`src/rtl/pc_fetch_stage_if.sv`:
```
// Fetch-stage bus: instruction memory read port plus the instruction
// valid/ready hand-off towards the control unit.
interface pc_fetch_stage_if;
    logic        imem_req;
    logic [14:0] imem_addr;
    logic [31:0] imem_rdata;
    logic [31:0] instr;
    logic [14:0] instr_pc;
    logic        instr_valid;
    logic        instr_ready;

    modport master (
        output imem_req, imem_addr, instr, instr_pc, instr_valid,
        input  imem_rdata, instr_ready
    );

    modport slave (
        input  imem_req, imem_addr, instr, instr_pc, instr_valid,
        output imem_rdata, instr_ready
    );
endinterface

```
`src/rtl/pc_fetch_stage.sv`:
```
// Instruction fetch stage: owns the fetch PC, issues single-cycle-latency memory
// reads and buffers returned instructions in a 2-entry FIFO with redirect flush.
module pc_fetch_stage #(
    parameter logic [14:0] RESET_PC = 15'd0
) (
    input  logic             clk,
    input  logic             reset,
    output logic [14:0]      pc,
    input  logic [14:0]      next_pc,
    input  logic             redirect,
    input  logic [14:0]      redirect_pc,
    pc_fetch_stage_if.master bus
);

    typedef enum logic [1:0] {StBoot, StRun, StRedir} state_e;

    state_e      state_q, state_d;
    logic [14:0] pc_q, pc_d;
    logic [1:0]  count_q, count_d;
    logic        rd_ptr_q, rd_ptr_d;
    logic        wr_ptr_q, wr_ptr_d;
    logic        inflight_q, inflight_d;
    logic [14:0] req_addr_q, req_addr_d;
    logic [31:0] fifo_data_q [2];
    logic [14:0] fifo_pc_q [2];

    logic        redirect_eff;
    logic        pop;
    logic        push;
    logic        req;
    logic [2:0]  occupancy;

    always_comb begin
        state_d      = state_q;
        pc_d         = pc_q;
        count_d      = count_q;
        rd_ptr_d     = rd_ptr_q;
        wr_ptr_d     = wr_ptr_q;
        req_addr_d   = pc_q;
        redirect_eff = redirect && (state_q != StBoot);
        pop          = (count_q != 2'd0) && bus.instr_ready;
        // The response of the previous cycle is dropped when a redirect arrives with it.
        push         = inflight_q && !redirect_eff;
        occupancy    = {1'b0, count_q} + {2'b00, inflight_q} - {2'b00, pop};
        req          = (state_q == StRun) && !redirect && (occupancy < 3'd2);
        inflight_d   = req;

        unique case (state_q)
            StBoot:  state_d = StRun;
            StRun:   state_d = redirect ? StRedir : StRun;
            StRedir: state_d = redirect ? StRedir : StRun;
            default: state_d = StBoot;
        endcase

        if (redirect_eff) begin
            pc_d     = redirect_pc;
            count_d  = 2'd0;
            rd_ptr_d = 1'b0;
            wr_ptr_d = 1'b0;
        end else begin
            if (req) begin
                pc_d = next_pc;
            end
            count_d  = count_q + {1'b0, push} - {1'b0, pop};
            rd_ptr_d = rd_ptr_q ^ pop;
            wr_ptr_d = wr_ptr_q ^ push;
        end
    end

    always_ff @(posedge clk or negedge reset) begin
        if (!reset) begin
            state_q    <= StBoot;
            pc_q       <= RESET_PC;
            count_q    <= 2'd0;
            rd_ptr_q   <= 1'b0;
            wr_ptr_q   <= 1'b0;
            inflight_q <= 1'b0;
            req_addr_q <= 15'd0;
        end else begin
            state_q    <= state_d;
            pc_q       <= pc_d;
            count_q    <= count_d;
            rd_ptr_q   <= rd_ptr_d;
            wr_ptr_q   <= wr_ptr_d;
            inflight_q <= inflight_d;
            req_addr_q <= req_addr_d;
        end
    end

    always_ff @(posedge clk or negedge reset) begin
        if (!reset) begin
            for (int i = 0; i < 2; i++) begin
                fifo_data_q[i] <= 32'd0;
                fifo_pc_q[i]   <= 15'd0;
            end
        end else if (push) begin
            fifo_data_q[wr_ptr_q] <= bus.imem_rdata;
            fifo_pc_q[wr_ptr_q]   <= req_addr_q;
        end
    end

    always_comb begin
        pc              = pc_q;
        bus.imem_req    = req;
        bus.imem_addr   = pc_q;
        bus.instr       = fifo_data_q[rd_ptr_q];
        bus.instr_pc    = fifo_pc_q[rd_ptr_q];
        bus.instr_valid = (count_q != 2'd0);
    end

endmodule

```
`src/flat_wrapper.sv`:
```
// flat-port wrapper written by rule: the top's interface ports become plain ports
module pc_fetch_stage_flat 
#(
    parameter logic [14:0] RESET_PC = 15'd0
)
  (clk, reset, pc, next_pc, redirect, redirect_pc, bus_imem_req, bus_imem_addr, bus_instr, bus_instr_pc, bus_instr_valid, bus_imem_rdata, bus_instr_ready);
  pc_fetch_stage_if bus_i ();
  input  logic clk;
  input  logic reset;
  output logic [14:0] pc;
  input  logic [14:0] next_pc;
  input  logic redirect;
  input  logic [14:0] redirect_pc;
  output wire logic [$bits(bus_i.imem_req)-1:0] bus_imem_req;
  output wire logic [$bits(bus_i.imem_addr)-1:0] bus_imem_addr;
  output wire logic [$bits(bus_i.instr)-1:0] bus_instr;
  output wire logic [$bits(bus_i.instr_pc)-1:0] bus_instr_pc;
  output wire logic [$bits(bus_i.instr_valid)-1:0] bus_instr_valid;
  input wire logic [$bits(bus_i.imem_rdata)-1:0] bus_imem_rdata;
  input wire logic [$bits(bus_i.instr_ready)-1:0] bus_instr_ready;
  assign bus_imem_req = bus_i.imem_req;
  assign bus_imem_addr = bus_i.imem_addr;
  assign bus_instr = bus_i.instr;
  assign bus_instr_pc = bus_i.instr_pc;
  assign bus_instr_valid = bus_i.instr_valid;
  assign bus_i.imem_rdata = bus_imem_rdata;
  assign bus_i.instr_ready = bus_instr_ready;
  pc_fetch_stage #(.RESET_PC(RESET_PC)) u_core (.clk(clk), .reset(reset), .pc(pc), .next_pc(next_pc), .redirect(redirect), .redirect_pc(redirect_pc), .bus(bus_i));
endmodule
```
`config.mk`:
```
export PLATFORM = asap7
export DESIGN_NAME = pc_fetch_stage_flat
export DESIGN_NICKNAME = d
export VERILOG_FILES = /design/src/rtl/pc_fetch_stage_if.sv /design/src/rtl/pc_fetch_stage.sv /design/src/flat_wrapper.sv
export SDC_FILE = /design/constraint.sdc
export NUM_CORES = 1
export LEC_CHECK = 0
export ABC_AREA = 1
export BUFFER_PORTS_ARGS = -buffer_cell BUFx4_ASAP7_75t_R
export CAP_MARGIN = 20
export CORE_ASPECT_RATIO = 1.5
export CORE_MARGIN = 1.2
export CORE_UTILIZATION = 48
export CORNER = BC
export CTS_CLUSTER_SIZE = 16
export DETAILED_ROUTE_END_ITERATION = 8
export PLACE_DENSITY = 0.85
export SETUP_SLACK_MARGIN = 5.0
export SYNTH_ARGS = -nofsm -noshare
export SYNTH_HDL_FRONTEND = slang
export SYNTH_SLANG_ARGS = --single-unit
export TNS_END_PERCENT = 5
```
`constraint.sdc`:
```
# times in ps, capacitances in fF
create_clock -name clk -period 210 [get_ports clk]
set_clock_uncertainty 15 [all_clocks]
set_input_delay 42 -clock clk [delete_from_list [all_inputs] [get_ports clk]]
set_output_delay 42 -clock clk [all_outputs]
set_load 5 [all_outputs]
```
# ---- Yosys cells after proc, flatten, opt, wreduce, memory -nomap -nowiden
# Cells that the tools add are included.
# W data, S select, Z words.
dict set report classes {
  addsub 4
  n_lt_le_gt_ge 4
  n_eq_ne 2
  n_mux 19
  n_bitwise 4
  n_reduce_logical 13
}
# operator count
set ops {}
lappend ops {{$mux W32} 4}
lappend ops {{$mux W15} 6}
lappend ops {{$bwmux W64} 1}
lappend ops {{$demux W32 S1} 1}
lappend ops {{$bwmux W30} 1}
lappend ops {{$demux W15 S1} 1}
lappend ops {{$logic_and A1 B1 Y1} 6}
lappend ops {{$reduce_bool A2 Y1} 3}
lappend ops {{$ge A2 B2 Y1 const B} 2}
lappend ops {{$mux W2} 2}
lappend ops {{$not A1 Y2} 2}
lappend ops {{$pmux W2 S2} 1}
lappend ops {{$add A2 B1 Y3} 1}
lappend ops {{$lt A3 B2 Y1 const B} 1}
lappend ops {{$sub A3 B1 Y3} 1}
lappend ops {{$add A2 B1 Y2} 1}
lappend ops {{$eq A2 B1 Y1 const B} 1}
lappend ops {{$eq A2 B2 Y1 const B} 1}
lappend ops {{$logic_not A1 Y1} 2}
lappend ops {{$logic_not A2 Y1} 1}
lappend ops {{$lt A2 B1 Y1 const B} 1}
lappend ops {{$mux W1} 2}
lappend ops {{$reduce_or A2 Y1} 1}
lappend ops {{$sub A2 B1 Y2} 1}
lappend ops {{$xor A1 B1 Y1} 2}
dict set report word_totals {
  regBits 131
  in_bits 66
  output_inout_bits 79
  wordCells 57
}

# ---- Depth between registers and ports, before layout
dict set report depth {
  ltp_word 7
  ltp_mapped 9
  mapped_depth_nobuf 7
}

# ---- Worst setup path before layout
# No wires, ideal clock.
dict set report synth_path {
  path_kind {register -> output}
  startpoint {register u_core.count_q[0]}
  endpoint {output port bus_imem_req}
  arrival_time_ps 171.4
  required_ps 153.0
  path_slack_ps -18.4
  path_stages_with_launch 7
  path_buffers 1
  cell_sequence {DFFASRHQNx1 > INVx1 > NAND2x1 > NAND3x1 > NAND3x1 > BUFx3 > INVx1}
}
dict set report synth_via {
  elab_chain_len 5
  word_cells_on_any_way 6
  classes_between {add/sub: 2; order compare: 1; reduce/logical: 3}
}
# element line_no
set synth_lines {}
lappend synth_lines {{from (decl)} pc_fetch_stage.sv:19} ;# logic [1:0] count_q, count_d;
lappend synth_lines {{from (signal assigned)} pc_fetch_stage.sv:82} ;# count_q <= count_d;
lappend synth_lines {{parallel branches: the longest is 2 deep, another holds $add A2 B1 Y3} n/a}
lappend synth_lines {{$sub A3 B1 Y3 (*)} pc_fetch_stage.sv:44} ;# occupancy = {1'b0, count_q} + {2'b00, inflight_q} - {2'b00, pop};
lappend synth_lines {{$lt A3 B2 Y1 (*)} pc_fetch_stage.sv:45} ;# req = (state_q == StRun) && !redirect && (occupancy < 3'd2);
lappend synth_lines {{$logic_and A1 B1 Y1 (*)} pc_fetch_stage.sv:45}
lappend synth_lines {{to (decl)} flat_wrapper.sv:14} ;# output wire logic [$bits(bus_i.imem_req)-1:0] bus_imem_req;
# Mark *: on every way between the ends.

# ---- Worst setup path in the final report
dict set report layout_path {
  startpoint {register u_core.rd_ptr_q}
  endpoint {output port bus_instr[15]}
}
dict set report layout_via {
  elab_chain_len 4
}
# element line_no
set layout_lines {}
lappend layout_lines {{from (decl)} pc_fetch_stage.sv:20} ;# logic rd_ptr_q, rd_ptr_d;
lappend layout_lines {{from (signal assigned)} pc_fetch_stage.sv:83} ;# rd_ptr_q <= rd_ptr_d;
lappend layout_lines {{$not A1 Y2 (implied by the code)} pc_fetch_stage.sv:106} ;# bus.instr = fifo_data_q[rd_ptr_q];
lappend layout_lines {{$mux W32 (implied by the code) (3 in a row)} pc_fetch_stage.sv:106}
lappend layout_lines {{to (decl)} flat_wrapper.sv:16} ;# output wire logic [$bits(bus_i.instr)-1:0] bus_instr;
# No other way between the ends. The select of a mux whose other input is x is not followed.

==> metrics.csv <==
stage;metric;value;unit
power_and_ir_drop;p_int;3.940;mW
setup_path;worst_path_max_delay_cell;DFFASRHQNx1;
synthesis;avgSynthCellArea;0.1436;µm²
detailed_routing;wl_per_cell;1.570;µm
detailed_routing;wl_m2;619;µm
synthesis;yosysUniqueCellTypes;17;
layout;fill_cells;913;
timing;max_slew.worst_pin.slew;110.9;ps
clock_tree;htree_levels;4;
clock_tree;clkTransAtPathRegs;11;ps
place;placed_cell_area;117.9;µm²
place;place_hpwl;1287;µm
die;start_util;49.38;%
global_route;track_usage;8.519;%
power_and_ir_drop;power_density;48620;mW/mm²
setup_path;startpoint;u_core.rd_ptr_q;
synthesis;netlist_top_cells_area;DFFASRHQNx1 (53%), NOR2x1 (8.5%), NAND2x1 (7.7%), AO21x1 (7.4%), OA21x2 (7.3%);
layout;utilization;69.16;%
detailed_routing;m3_length;987;µm
setup_path;reg2reg_depth;5;
place;gp_congestion;0.5336;
setup_path;crit_cells;5;
power_and_ir_drop;p_clk_share;15.2;%
clock_tree;cts_root_buffer;BUFx4;
detailed_routing;routed_via_density;5.718;
power_and_ir_drop;p_comb_share;53.6;%
die;die_y;19.56;µm
power_and_ir_drop;vdd_ir_drop_max;13.76;mV
timing;whs;7.647;ps
status;violations;setup timing;
detailed_routing;m4_length;151;µm
layout;drive_gt1_share;38.52;%
setup_path;worst_setup_path_end_kind;primary output;
status;outcome;finished with violations;
setup_path;worstSetupEndpoint;bus_instr[15];
synthesis;seq_area_frac_synth;52.72;%
layout;multiInputGateArea;36.48;µm²
power_and_ir_drop;swShare;38.56;%
setup_path;critPathBufInv;3;
timing;fin_crit;257.2;ps
synthesis;yosys-top-cells-count;DFFASRHQNx1 (131), NOR2x1 (92), INVx1 (88);
timing;fin_ws;-47.25;ps
synthesis;yosys.area.top_type;DFFASRHQNx1;
global_route;grt_max_degree;50;
synthesis;yosys.area.top_type_share;52.72;%
hold_path;hold_path_class;input port to asynchronous set/reset pin;
setup_path;crit_top_cell;BUFx6f;
setup_path;crit_chain;BUFx6f, BUFx6f, NOR2x1, AO21x1, BUFx4;
layout;fin_area;131.9;µm²
clock_tree;cts.sinks;131;
global_route;gr-total-overflow;0;
place;port-buffer-count;144;
synthesis;synthCells;656;
detailed_routing;drt-initial-drc-count;120;
die;die_area;270.6;µm²
global_route;grt_pass1_vias;6464;
setup_path;cp.required;153;ps
setup_path;arrival;200;ps
synthesis;synth_area;94.19;µm²
power_and_ir_drop;p_seq_share;31.2;%
detailed_routing;wirelength;1829;µm
synthesis;synth_seq_cells;131;
clock_tree;cts_made_buffers;17;
run;max_cap_viol_count;0;
clock_tree;clk_latency;62;ps
setup_path;r2r_setup_slack;3;ps
detailed_routing;vias;6661;
die;rows;62;
die;io_pins;145;
power_and_ir_drop;p_leak;68.38;nW
timing;final-setup-viol-count;49;
detailed_routing;firstDrtPassIters;3;
power_and_ir_drop;power;6.413;mW
setup_path;r2r-end;u_core.fifo_data_q[32];
power_and_ir_drop;p_switching;2.473;mW
layout;n_antenna_cell;0;
synthesis;synth.most_common_cell;DFFASRHQNx1;
timing;post-route-period-util;122.5;%
timing;max_freq;3887;MHz
detailed_routing;drc_errors;0;
place;dp_slack;1.744;ps
layout;area_growth;40.06;%
layout;regArea;49.66;µm²
clock_tree;cts_tree;built;
setup_path;crit_family;buffers and inverters;
die;core;190.7;µm²
die;die_w;13.84;µm
synthesis;yosys_warnings;1;
timing;max-slew-margin-rel;65.36;%
clock_tree;cts_buffer_depth;2;
setup_path;r2r_start;u_core.state_q[0];
setup_path;critPathMaxFanout;16;
timing;maxSlewViolCount;0;
global_route;grt_pass1_wl;3046;µm
synthesis;ys.flop_type;DFFASRHQNx1;
setup_path;critPathMaxStageDelay;42;ps
setup_path;critical_path_class;flop to primary output;
setup_path;cp-start-kind;flop;
layout;nets;1095;
timing;hold_viol;0;
detailed_routing;drtAntennaViolNets;0;
synthesis;synthArstFlopShare;100.0;%
timing;rsz0062_at_grt;yes;
area by class of cell:
class | instances | share of cell area (%)
sequential | 131 | 37.64
tap | 124 | 2.741
multi-input combinational | 382 | 27.65
inverter | 88 | 3.139
timing repair buffer | 278 | 20.68
clock inverter | 7 | 0.4200
tie | 131 | 4.343
clock buffer | 24 | 3.382
logic make-up (layout without fill, tap and decap cells):
logic type,count (synthesis),in the layout,share of synthesized area (%)
flops,131,131,52.72
other cells,1,131,0.04644
buf+inv,142,397,8.777
compound gates,196,196,20.76
simple gates,186,186,17.69
through the flow:
stage	setup TNS (ps)	std cells
after floorplan	0	786
after global placement	0	1031
after detailed placement	0	1031
after CTS	-1981	1164
after global routing	-2340	1165
final	-1940	1165
flip-flops by register name, summed over array words and instances (netlist names):
register,count
u_core.wr_ptr_q,1
u_core.state_q,2
u_core.count_q,2
u_core.req_addr_q,15
u_core.rd_ptr_q,1
u_core.fifo_data_q,64
u_core.bus.imem_addr,15
u_core.fifo_pc_q,30
u_core.inflight_q,1
power by group through the flow:
| stage | clock (mW) | sequential, mW | combinational (mW) |
|---|---|---|---|
| 2_1_floorplan | 0 | 1.97 | 2.34 |
| 3_5_place_dp | 0 | 2.00 | 3.23 |
| 6_report | 0.977 | 2.00 | 3.44 |
| 4_1_cts | 0.988 | 1.98 | 3.32 |
| 3_3_place_gp | 0 | 2.00 | 3.20 |
| 5_1_grt | 1.02 | 2.02 | 3.58 |
per-layer routing:
metal | vias to the layer above | share of wire, % | track usage [%]
M3 | 359 | 54 | 18.63
M5 | 0 | 3.9 | 2.876
M6 | 0 | 0 | 0
M1 | 2652 | - | -
M4 | 77 | 8.3 | 2.745
M7 | - | 0 | 0
M2 | 3573 | 34 | 17.26
what timing repair did:
item                                    in CTS  in global routing
hold buffers                                98                  1
gates resized for setup                      6                 51
setup buffers                                4                  0
endpoints found under the hold margin       94                  1
endpoints found under the setup margin      49                103
pin swaps                                    3                  3
layout by cell type (no fill, tap or decap), drive strengths merged:
cell type,count
INV,95
OAI21,33
NAND2,85
AOI21,16
AND2,2
BUF,302
OA21,67
NOR2,92
AND3,4
TIEHI,131
AO21,80
DFFASRHQN,131
NAND3,3
worst register-to-register path, stage by stage, from the launching register on:
cell and delay (ps):
DFFASRHQNx1 50, AO21x2 28, AND2x4 20, NAND2x2 17, BUFx24 26, OA21x2 36
worst min-delay path by stage:
| stage | from | endpoint | slack (ps) | cells past startpoint |
|---|---|---|---|---|
| 6_report | reset | u_core.fifo_data_q[31] | 8 | 4 |
| 5_1_grt | next_pc[6] | u_core.bus.imem_addr[6] | 7 | 6 |
| 4_1_cts | bus_instr_ready | u_core.rd_ptr_q | 2 | 4 |
| 3_5_place_dp | u_core.bus.imem_addr[3] | u_core.req_addr_q[3] | 23 | 1 |
| 3_3_place_gp | u_core.bus.imem_addr[3] | u_core.req_addr_q[3] | 23 | 1 |
| 2_1_floorplan | reset | u_core.bus.imem_addr[0] | 10 | 0 |
(Power assumes the default switching activity.)
